### config.mk
export PLATFORM = asap7
export DESIGN_NAME = nanov_peri_bus
export DESIGN_NICKNAME = d
export VERILOG_FILES = /design/src/rtl/nanov_peri_pkg.sv /design/src/rtl/nanov_peri_timer.sv /design/src/rtl/nanov_peri_bus.sv
export SDC_FILE = /design/constraint.sdc
export NUM_CORES = 1
export LEC_CHECK = 0
export ABC_AREA = 1
export BUFFER_PORTS_ARGS = -buffer_cell BUFx3_ASAP7_75t_R
export CAP_MARGIN = 5
export CORE_UTILIZATION = 46
export CORNER = WC
export CTS_CLUSTER_SIZE = 30
export DETAILED_ROUTE_END_ITERATION = 6
export GPL_TIMING_DRIVEN = 1
export PLACE_DENSITY = 0.82
export SKIP_CTS_REPAIR_TIMING = 1
export SLEW_MARGIN = 20
export SYNTH_ARGS = -nofsm -noshare
export SYNTH_HDL_FRONTEND = slang
export SYNTH_SLANG_ARGS = --single-unit
### constraint.sdc
# times in ps, capacitances in fF
create_clock -name clk -period 400 [get_ports clk]
set_input_delay 60 -clock clk [delete_from_list [all_inputs] [get_ports clk]]
set_output_delay 60 -clock clk [all_outputs]
set_load 5 [all_outputs]
### src/rtl/nanov_peri_pkg.sv
// Shared constants and select encoding for the nanoV peripheral interconnect.
// Build option NANOV_PERI_TIMER_EN adds the timer at OFF_TIMER/OFF_TIMECMP.
package nanov_peri_pkg;

  localparam logic [31:0] OFF_GPIO     = 32'h0000_0000;
  localparam logic [31:0] OFF_GPIO_OUT = 32'h0000_0004;
  localparam logic [31:0] OFF_UART     = 32'h0000_0010;
  localparam logic [31:0] UART_STRIDE  = 32'h0000_0008;
  localparam logic [31:0] OFF_TIMER    = 32'h0000_0040;
  localparam logic [31:0] OFF_TIMECMP  = 32'h0000_0044;

  // STATUS sits one word above DATA inside each UART slot
  localparam logic [31:0] UART_STAT_OFS = 32'h0000_0004;

  localparam int CH_W = 2;

  typedef enum logic [2:0] {
    SEL_NONE      = 3'd0,
    SEL_GPIO      = 3'd1,
    SEL_GPIO_OUT  = 3'd2,
    SEL_UART_DATA = 3'd3,
    SEL_UART_STAT = 3'd4,
    SEL_TIMER     = 3'd5,
    SEL_TIMECMP   = 3'd6
  } sel_kind_e;

  typedef struct packed {
    sel_kind_e       kind;
    logic [CH_W-1:0] ch;
  } sel_t;

  localparam sel_t SEL_RESET = '{kind: SEL_NONE, ch: '0};

  // CPU store data arrives LSB-first in bit 31
  function automatic logic [31:0] rev32(input logic [31:0] w);
    logic [31:0] r;
    for (int i = 0; i < 32; i++) r[i] = w[31-i];
    return r;
  endfunction

endpackage

### src/rtl/nanov_peri_timer.sv
// Free-running 32-bit timer with a compare register and sticky match interrupt.
// Only instantiated when NANOV_PERI_TIMER_EN is defined.
module nanov_peri_timer (
  input  logic        clk,
  input  logic        rst_n,
  input  logic        wr_count,
  input  logic        wr_cmp,
  input  logic [31:0] wr_data,
  output logic [31:0] count,
  output logic [31:0] cmp,
  output logic        irq
);

  logic [31:0] count_q, count_d;
  logic [31:0] cmp_q, cmp_d;
  logic        irq_q, irq_d;

  always_comb begin
    count_d = count_q + 32'd1;
    cmp_d   = cmp_q;
    irq_d   = irq_q;
    if (wr_count) count_d = wr_data;
    if (count_q == cmp_q) irq_d = 1'b1;
    // A compare write on the match cycle wins, leaving the interrupt clear
    if (wr_cmp) begin
      cmp_d = wr_data;
      irq_d = 1'b0;
    end
  end

  always_ff @(posedge clk) begin
    if (!rst_n) begin
      count_q <= '0;
      cmp_q   <= 32'hFFFF_FFFF;
      irq_q   <= 1'b0;
    end else begin
      count_q <= count_d;
      cmp_q   <= cmp_d;
      irq_q   <= irq_d;
    end
  end

  assign count = count_q;
  assign cmp   = cmp_q;
  assign irq   = irq_q;

endmodule

### src/rtl/nanov_peri_bus.sv
// Memory-mapped peripheral interconnect for nanoV: GPIO, UART steering, optional timer.
// Define NANOV_PERI_TIMER_EN to build the timer and timer_irq.
module nanov_peri_bus
  import nanov_peri_pkg::*;
#(
  parameter int          GPIO_W    = 8,
  parameter int          NUM_UART  = 1,
  parameter logic [31:0] BASE_ADDR = 32'h1000_0000
) (
  input  logic                  clk,
  input  logic                  rst_n,
  input  logic [31:0]           data_out,
  input  logic                  store_addr_out,
  input  logic                  store_data_out,
  input  logic                  data_in_read,
  output logic [31:0]           ext_data_in,
  input  logic [GPIO_W-1:0]     gpio_in,
  output logic [GPIO_W-1:0]     gpio_out,
  output logic [NUM_UART-1:0]   uart_tx_en,
  output logic [7:0]            uart_tx_data,
  input  logic [NUM_UART-1:0]   uart_tx_busy,
  output logic [NUM_UART-1:0]   uart_rx_read,
  input  logic [NUM_UART-1:0]   uart_rx_valid,
  input  logic [8*NUM_UART-1:0] uart_rx_data,
  output logic                  timer_irq
);

  // Handshake: the CPU presents an address with store_addr_out, then data with
  // store_data_out (or consumes ext_data_in with data_in_read); no back-pressure.

  sel_t              sel_q, sel_d, dec_sel;
  logic [GPIO_W-1:0] gpio_out_q, gpio_out_d;
  logic [GPIO_W-1:0] sync1_q, sync2_q;
  logic [31:0]       wr_word;
  logic [7:0]        rx_byte;
  logic              rx_valid_sel;
  logic              tx_busy_sel;
  logic              unused_wr;

  assign wr_word   = rev32(data_out);
  assign unused_wr = ^wr_word;

`ifdef NANOV_PERI_TIMER_EN
  logic [31:0] tmr_count;
  logic [31:0] tmr_cmp;
  logic        tmr_irq;
  logic        tmr_wr_count;
  logic        tmr_wr_cmp;

  assign tmr_wr_count = store_data_out && (sel_q.kind == SEL_TIMER);
  assign tmr_wr_cmp   = store_data_out && (sel_q.kind == SEL_TIMECMP);

  nanov_peri_timer u_timer (
    .clk      (clk),
    .rst_n    (rst_n),
    .wr_count (tmr_wr_count),
    .wr_cmp   (tmr_wr_cmp),
    .wr_data  (wr_word),
    .count    (tmr_count),
    .cmp      (tmr_cmp),
    .irq      (tmr_irq)
  );

  assign timer_irq = tmr_irq;
`else
  assign timer_irq = 1'b0;
`endif

  // Exact full-word match; anything else, including unbuilt channels, is SEL_NONE
  always_comb begin
    dec_sel = SEL_RESET;
    if (data_out == BASE_ADDR + OFF_GPIO)     dec_sel.kind = SEL_GPIO;
    if (data_out == BASE_ADDR + OFF_GPIO_OUT) dec_sel.kind = SEL_GPIO_OUT;
    for (int k = 0; k < NUM_UART; k++) begin
      if (data_out == BASE_ADDR + OFF_UART + UART_STRIDE * 32'(k)) begin
        dec_sel.kind = SEL_UART_DATA;
        dec_sel.ch   = CH_W'(k);
      end
      if (data_out == BASE_ADDR + OFF_UART + UART_STRIDE * 32'(k) + UART_STAT_OFS) begin
        dec_sel.kind = SEL_UART_STAT;
        dec_sel.ch   = CH_W'(k);
      end
    end
`ifdef NANOV_PERI_TIMER_EN
    if (data_out == BASE_ADDR + OFF_TIMER)   dec_sel.kind = SEL_TIMER;
    if (data_out == BASE_ADDR + OFF_TIMECMP) dec_sel.kind = SEL_TIMECMP;
`endif
  end

  always_comb begin
    sel_d      = store_addr_out ? dec_sel : sel_q;
    gpio_out_d = gpio_out_q;
    if (store_data_out && (sel_q.kind == SEL_GPIO)) gpio_out_d = wr_word[GPIO_W-1:0];
  end

  always_ff @(posedge clk) begin
    if (!rst_n) begin
      sel_q      <= SEL_RESET;
      gpio_out_q <= '0;
      sync1_q    <= '0;
      sync2_q    <= '0;
    end else begin
      sel_q      <= sel_d;
      gpio_out_q <= gpio_out_d;
      sync1_q    <= gpio_in;
      sync2_q    <= sync1_q;
    end
  end

  always_comb begin
    rx_byte      = '0;
    rx_valid_sel = 1'b0;
    tx_busy_sel  = 1'b0;
    for (int k = 0; k < NUM_UART; k++) begin
      if (sel_q.ch == CH_W'(k)) begin
        rx_byte      = uart_rx_data[8*k +: 8];
        rx_valid_sel = uart_rx_valid[k];
        tx_busy_sel  = uart_tx_busy[k];
      end
    end
  end

  // Strobes are forced low throughout reset
  always_comb begin
    uart_tx_en   = '0;
    uart_rx_read = '0;
    for (int k = 0; k < NUM_UART; k++) begin
      if (rst_n && (sel_q.kind == SEL_UART_DATA) && (sel_q.ch == CH_W'(k))) begin
        uart_tx_en[k]   = store_data_out;
        uart_rx_read[k] = data_in_read;
      end
    end
  end

  always_comb begin
    ext_data_in = '0;
    if (rst_n) begin
      case (sel_q.kind)
        SEL_GPIO:      ext_data_in[GPIO_W-1:0] = sync2_q;
        SEL_GPIO_OUT:  ext_data_in[GPIO_W-1:0] = gpio_out_q;
        SEL_UART_DATA: ext_data_in[7:0]        = rx_byte;
        SEL_UART_STAT: ext_data_in[1:0]        = {rx_valid_sel, tx_busy_sel};
`ifdef NANOV_PERI_TIMER_EN
        SEL_TIMER:     ext_data_in             = tmr_count;
        SEL_TIMECMP:   ext_data_in             = tmr_cmp;
`endif
        default:       ext_data_in             = '0;
      endcase
    end
  end

  assign gpio_out     = gpio_out_q;
  assign uart_tx_data = wr_word[7:0];

endmodule

==> results.toml, run 1 <==
[outcome]
status = "finished with violations"
violations = "setup timing"

[floorplanning]
die_area_um2 = 83.9
core_um2 = 50.0
ios = 106
num_rows = 26
die_w_um = 9.16
initial_core_util_pct = 47.1
chipHeight_um = 9.16

[timing]
min_period_ps = 457
final-max-slew-violation-count = 0
layout_worst_path_cycle_share_pct = 114
slew_headroom_pct = 67.1
final-setup-viol-count = 10
finalWorstSetupSlack_ps = -56.5
clock_skew_ps = 8.71
fmax_ghz = 2.19
rsz0062_at_grt = "yes"
finalHoldViolCount = 0
worst_pin_slew_ps = 105
fin_setup_tns_ps = -465

[finish]
antennaDiodeCount = 0
final_cell_mix = "BUFx3 (75), DFFHQNx1 (27), NOR2x1 (26)"
mostFrequentLayoutCell = "BUFx3"
syn_to_final_growth_pct = 34.0
nNetsFinal = 332
drive_above_1_share_pct = 49.3

[synthesis]
synth_simple_gate_area_share_pct = 30.7
synth_fa_ha_area_share_pct = 0
synth_compound_area_share_pct = 16.2
synth_comb_area_leader = "simple AND/OR/NAND/NOR gates"
ys_ff_latch = 27
postSynthAreaPerCell_um2 = 0.117
syn_inst = 201
yosysWarnings = 1
ys_seq_area_share_pct = 33.4
netlist_area_um2 = 23.6
synth_cell_types = 22
synthXorXnorAreaFrac_pct = 0

[drt]
wl_per_cell_um = 1.41
drc_errors = 0
final_antenna_net_count = 0
num_vias = 1731
routed_wl_um = 463
vias_per_cell = 5.28
drtIter0Drc = 26
dr.pass1.iters = 3

[critical_path]
reg2reg_from = "sel_q[3]"
cp.depth = 7
r2r_cells = 3
slowest_delay_ps = 109
cp-endpoint = "ext_data_in[0]"
critPathSlowestCell = "DFFHQNx1"
path_buf_inv = 4
reg2reg_slack_ps = 86
required_ps = 340
reg2reg_to = "gpio_out[1]"
cp_data_arrival_time_ps = 397
critical_path_class = "flop to output pin"
crit_fanout = 4
path_delay_family = "flip-flops"
path_cells = "INVx2, AND3x1, INVx2, BUFx6f, OAI22x1, OA21x2, BUFx6f"
start_kind = "flop"
cp-end-kind = "output pin"
crit_path_start = "sel_q[3]"

[clock_tree]
cts_buffers = 3
htree_levels = 1
clock_path_buffers = 2
clock-sinks = 27
cts.clk_slew.worst_paths_ps = 72
clock_latency_ps = 77
cts_tree = "done"
root_buffer = "BUFx2"

[global_routing]
busiest_layer = "M2"
grt_use_m4_pct = 3.88
first_global_vias = 1654
grt_start_max_net_pins = 29
grt_usage_pct = 6.65
grt_util_m2_pct = 13.0
grtUsagem3_pct = 12.3
grt_overflow = 0
grt_pass1_wl_um = 721

[worst_hold_path]
hold_class = "input pin to flop"

[flow_run]
maxCapViolCount = 0

[placed_design]
io_buffers = 80
hpwl_um = 391
place_ws_ps = 22.2
gp_congestion = 0.518

[pwr]
powerDensity_nw_per_um2 = 4640
ir_worst_vdd_mv = 2.28
p_leak_nw = 434
-- registers in the layout, indices dropped and copies added, names as in the netlist --
register,flops
gpio_out,8
sel_q,3
sync1_q,8
sync2_q,8
-- synthesized netlist by cell type --
master,count,area (um^2)
NAND2x1,17,1.49
DFFHQNx1,27,7.87
OR2x2,1,0.0875
OAI22x1,8,1.17
BUFx6f,2,0.292
NOR2x1,26,2.27
INVx1,18,0.787
NOR3x1,1,0.160
INVx2,2,0.117
NAND3x1,6,0.962
AND2x2,16,1.40
OA211x2,8,0.933
AND3x1,6,0.525
AOI21x1,3,0.350
AND3x4,1,0.204
AO22x1,3,0.394
NAND2x2,1,0.146
BUFx12f,1,0.262
AO21x1,3,0.262
OA21x2,7,0.714
BUFx2,43,3.13
TIELOx1,1,0.0437
-- where the power goes --
group | internal, mW | switching (mW)
Sequential | 0.0650 | 0.00181
Clock | 0.0257 | 0.0188
Combinational | 0.0154 | 0.0192
Total | 0.106 | 0.0398
-- worst min path at each step --
stage              startpoint    endpoint  slack [ps]  cells past startpoint
6_report       store_addr_out    sel_q[2]           7                      3
5_1_grt        store_addr_out    sel_q[2]           5                      3
4_1_cts        store_addr_out    sel_q[2]         -18                      2
3_5_place_dp       sync1_q[0]  sync2_q[0]          72                      1
3_3_place_gp       sync1_q[4]  sync2_q[4]          72                      1
2_1_floorplan  store_addr_out    sel_q[2]          54                      1
-- cell families after synthesis --
kind of cell / count (synthesis)
AND/OR/NAND/NOR: 75
buffers and inverters: 66
AO/OA/AOI/OAI: 32
flip-flops: 27
other: 1
-- area by class of cell --
type	count	area, um^2
sequential	27	7.87
inverter	20	0.991
tap	52	1.52
multi-input combinational	107	11.1
timing repair buffer	93	8.38
clock buffer	4	0.656
tie	25	1.09
fill	298	18.4
-- tightest hold or removal path, delay by kind of cell --
family / cells / cell delay (ps)
AOI/OAI and AO/OA: 1 / 13
buffers and inverters: 2 / 43
-- metrics by stage --
| stage | hold WS (ps) | utilization, % | instances | area [um^2] | power (mW) |
|---|---|---|---|---|---|
| 6_report | 6.66 | 63.1 | 328 | 31.6 | 0.146 |
| 5_1_grt | 4.69 | 63.1 | 328 | 31.6 | 0.150 |
| 4_1_cts | -17.7 | 60.6 | 318 | 30.3 | 0.146 |
| 3_5_place_dp | 72.1 | 59.3 | 314 | 29.7 | 0.103 |
| 3_3_place_gp | 71.7 | 59.3 | 314 | 29.7 | 0.103 |
| 2_1_floorplan | 54.0 | - | 225 | 24.6 | 0.0939 |
-- layer usage --
layer	wire, um	part of all wire (%)
M2	168	36
M3	209	45
M4	50	11
M5	35	7.6
M6	0	0
M7	0	0
No activity file was read; power rests on OpenSTA's default activity.
==> run 2: changes to the inputs <==
Settings changed: PLACE_DENSITY 0.82 to not set, PLACE_DENSITY_LB_ADDON set to 0.2.
==> run 2 against run 1 <==
Compared with the run above:
- the run still ends with setup timing unresolved
- fmax fell by 1.2%
- worst hold slack got worse by 1.4 ps
- count of clock-buffer cells in the layout did not move
- global-route usage down 0.078 points
- setup slack got worse by 5.5 ps
- critical path depth decreased by 1
- combinational power about the same
- core utilization up 1.0 points
- clock power about the same
- critical path type unchanged
- largest cell class unchanged
- largest power group unchanged
- highest routed layer unchanged
==> results.toml, run 2 (synthesis results as in run 1) <==
[floorplanning]
num_rows = 26
die_area_um2 = 83.9
ios = 106
chipHeight_um = 9.16
initial_core_util_pct = 47.1
die_w_um = 9.16
core_um2 = 50.0

[flow_run]
maxCapViolCount = 0

[pwr]
ir_worst_vdd_mv = 1.65
p_leak_nw = 448
design_power_total_mw = 0.147
powerDensity_nw_per_um2 = 4580

[clock_tree]
clock-sinks = 27
clock_path_buffers = 2
htree_levels = 1
cts_buffers = 3
cts_tree = "done"
root_buffer = "BUFx2"
clock_latency_ps = 77
cts.clk_slew.worst_paths_ps = 71

[placed_design]
io_buffers = 80
hpwl_um = 383
placed_cell_area_um2 = 29.7
gp_congestion = 0.499

[finish]
mostFrequentLayoutCell = "BUFx3"
nFillCells = 300
nNetsFinal = 336
drive_above_1_share_pct = 50.0
finish.instance_area_um2 = 32.1
fin_util_pct = 64.2
antennaDiodeCount = 0
syn_to_final_growth_pct = 36.2
final_cell_mix = "BUFx3 (75), DFFHQNx1 (27), NOR2x1 (26)"

[timing]
fmax_ghz = 2.16
layout_worst_path_cycle_share_pct = 116
finalWorstSetupSlack_ps = -62.0
finalHoldViolCount = 0
clock_skew_ps = 7.71
min_period_ps = 462
final-setup-viol-count = 10
rsz0062_at_grt = "yes"
slew_headroom_pct = 67.1
fin_setup_tns_ps = -507
final-max-slew-violation-count = 0
worst_pin_slew_ps = 105

[critical_path]
reg2reg_to = "gpio_out[5]"
crit_fanout = 10
reg2reg_slack_ps = 53
reg2reg_from = "sel_q[4]"
required_ps = 340
critical_path_class = "flop to output pin"
r2r_cells = 4
start_kind = "flop"
crit_path_start = "sel_q[3]"
cp-end-kind = "output pin"
cp_data_arrival_time_ps = 402

[worst_hold_path]
worst_hold_path.endpoint = "sel_q[2]"
worstHoldStart = "store_addr_out"
min_delay_path_depth = 3
hold_class = "input pin to flop"

[global_routing]
grt_usage_pct = 6.57
grt_start_max_net_pins = 29
first_global_vias = 1697
grt_pass1_wl_um = 720
grt_overflow = 0

[outcome]
violations = "setup timing"
status = "finished with violations"

[drt]
routed_wl_um = 460
wl_per_cell_um = 1.39
vias_per_cell = 5.20
dr.pass1.iters = 3
num_vias = 1725
drtIter0Drc = 28
final_antenna_net_count = 0
drc_errors = 0
run 2: cell types whose count changed in the layout (fill, tap and decap cells not counted), sizes merged:
cell and delta:
BUF +4
run 2: through the flow:
step                hold slack [ps]  setup WS (ps)  instances
floorplan                      54.0           41.2        225
global placement               71.3           23.6        314
detailed placement             71.8           17.2        314
CTS                           -19.2          -83.7        318
global route                   2.21          -77.3        332
finish                         5.27          -62.0        332
run 2: worst max-delay path: stages (launching register included):
cell	delay, ps
DFFHQNx1	108
INVx2	22
BUFx3	30
AND3x4	47
AO22x1	44
OA21x2	39
BUFx4f	34
run 2: how the worst max path moves through the flow:
stage / to / slack (ps) / cells after the start
final: ext_data_in[1] / -62 / 6
after global routing: ext_data_in[4] / -77 / 7
after CTS: ext_data_in[6] / -84 / 7
after detailed placement: ext_data_in[6] / 17 / 7
after global placement: ext_data_in[3] / 24 / 7
after floorplan: ext_data_in[3] / 41 / 6
run 2: routing by layer:
layer / up-vias / wire (um) / global-route usage, %
M7: - / 0 / 0
M6: 0 / 0 / 0
M5: 0 / 49 / 4.85
M4: 59 / 46 / 3.59
M3: 122 / 201 / 11.4
M2: 811 / 164 / 12.7
M1: 733 / - / -
run 2: power by group:
group | internal, mW | switching, mW
sequential | 0.0650 | 0.00182
clock | 0.0257 | 0.0190
combinational | 0.0157 | 0.0192
run 2: area by class of cell:
type / count / area (um^2) / share of cell area, %
clock buffer: 4 / 0.656 / 2.04
inverter: 20 / 0.991 / 3.09
multi-input combinational: 107 / 11.2 / 34.8
sequential: 27 / 7.87 / 24.5
tap: 52 / 1.52 / 4.72
tie: 25 / 1.09 / 3.41
timing repair buffer: 97 / 8.79 / 27.4
==> run 3: changes to the inputs <==
==> constraint.sdc (replaced) <==
# times in ps, capacitances in fF
create_clock -name clk -period 400 [get_ports clk]
set_input_delay 120 -clock clk [delete_from_list [all_inputs] [get_ports clk]]
set_output_delay 120 -clock clk [all_outputs]
set_load 5 [all_outputs]
==> run 3 against run 2 <==
Compared with the run above:
- the run still ends with setup timing unresolved
- count of clock-buffer cells in the layout stayed put
- clock skew down 6.8 ps
- combinational power about the same
- sequential cell count did not move
- power hardly changed
- register-to-register slack gained 5 ps
- first-iteration DRC count up 7.1%
- core utilization down 0.52 points
- final cell count decreased by 1.2%
- sequential power about the same
- setup slack got worse by 48 ps
- largest power group unchanged
==> results.toml, run 3 (synthesis results as in run 1) <==
[floorplanning]
core_um2 = 50.0
ios = 106
die_area_um2 = 83.9
chipHeight_um = 9.16
num_rows = 26
initial_core_util_pct = 47.1
die_w_um = 9.16

[worst_hold_path]
worstHoldStart = "store_addr_out"
hold_class = "input pin to flop"
min_delay_path_depth = 2
worst_hold_path.endpoint = "sel_q[2]"

[finish]
fin_util_pct = 63.6
nNetsFinal = 332
antennaDiodeCount = 0
nFillCells = 290
drive_above_1_share_pct = 49.6
final_cell_mix = "BUFx3 (74), DFFHQNx1 (27), NOR2x1 (26)"
finish.instance_area_um2 = 31.8
mostFrequentLayoutCell = "BUFx3"
syn_to_final_growth_pct = 35.1

[drt]
wl_per_cell_um = 1.37
num_vias = 1681
final_antenna_net_count = 0
vias_per_cell = 5.13
drtIter0Drc = 30
drc_errors = 0
dr.pass1.iters = 2
routed_wl_um = 450

[placed_design]
hpwl_um = 396
gp_congestion = 0.507
placed_cell_area_um2 = 30.5
io_buffers = 80

[timing]
slew_headroom_pct = 67.4
final-setup-viol-count = 10
min_period_ps = 510
layout_worst_path_cycle_share_pct = 128
rsz0062_at_grt = "yes"
worst_pin_slew_ps = 104
fmax_ghz = 1.96
final-max-slew-violation-count = 0
finalWorstSetupSlack_ps = -110
finalHoldViolCount = 0
clock_skew_ps = 0.905

[critical_path]
reg2reg_slack_ps = 58
required_ps = 280
reg2reg_from = "sel_q[2]"
crit_path_start = "sel_q[2]"
crit_fanout = 4
cp-end-kind = "output pin"
reg2reg_to = "gpio_out[1]"
start_kind = "flop"
cp_data_arrival_time_ps = 390
critical_path_class = "flop to output pin"
r2r_cells = 5

[global_routing]
grt_pass1_wl_um = 721
grt_overflow = 0
grt_start_max_net_pins = 19
first_global_vias = 1712
grt_usage_pct = 6.68

[pwr]
powerDensity_nw_per_um2 = 4610
ir_worst_vdd_mv = 1.69
p_leak_nw = 449

[clock_tree]
clock-sinks = 27
cts_buffers = 3
clock_latency_ps = 79
clock_path_buffers = 2
htree_levels = 1
cts_tree = "done"
cts.clk_slew.worst_paths_ps = 69
root_buffer = "BUFx2"

[outcome]
status = "finished with violations"
violations = "setup timing"

[flow_run]
maxCapViolCount = 0
run 3: worst max-delay path, stage by stage (launching register included):
cell and delay [ps]:
DFFHQNx1 111, INVx2 23, AND3x4 47, INVx4 16, BUFx4f 29, OAI22x1 17
OA21x2 41, BUFx6f 28
run 3: cell type report:
type,instances,area (um^2),share of cell area (%)
clock buffers,4,0.656,2.06
multi-input cells,107,11.1,34.8
repair buffers,93,8.63,27.1
flip-flops and latches,27,7.87,24.7
tie cells,25,1.09,3.43
well taps,52,1.52,4.76
inverters,20,0.977,3.07
run 3: metal layers:
layer  part of all wire (%)  global-route usage [%]  vias up  wire length [um]
M4                       12                    3.98       60                54
M7                        0                       0        -                 0
M6                        0                       0        0                 0
M2                       35                    12.6      775               157
M3                       43                    11.7      119               192
M1                        -                       -      725                 -
M5                       10                    4.85        2                45
run 3: worst max path at each step:
stage	to	slack (ps)	cells past startpoint
6_report	ext_data_in[7]	-110	7
5_1_grt	ext_data_in[2]	-130	7
4_1_cts	ext_data_in[3]	-121	7
3_5_place_dp	ext_data_in[3]	-21	7
3_3_place_gp	ext_data_in[3]	-18	7
2_1_floorplan	ext_data_in[3]	-6	6
run 3: report_power, final:
| group | internal (mW) | leakage, nW | switching (mW) |
|---|---|---|---|
| registers | 0.0650 | 73.3 | 0.00181 |
| logic | 0.0157 | 363 | 0.0191 |
| clock network | 0.0257 | 12.7 | 0.0191 |
run 3: through the flow:
stage | setup TNS [ps] | power [mW] | hold WS, ps | cells | setup slack, ps
2_1_floorplan | -5.52 | 0.0939 | 71.7 | 225 | -5.52
3_3_place_gp | -104 | 0.104 | 71.9 | 323 | -17.8
3_5_place_dp | -130 | 0.104 | 72.2 | 323 | -20.6
4_1_cts | -1104 | 0.147 | 40.3 | 327 | -121
5_1_grt | -1194 | 0.151 | 33.3 | 328 | -130
6_report | -1008 | 0.147 | 42.5 | 328 | -110
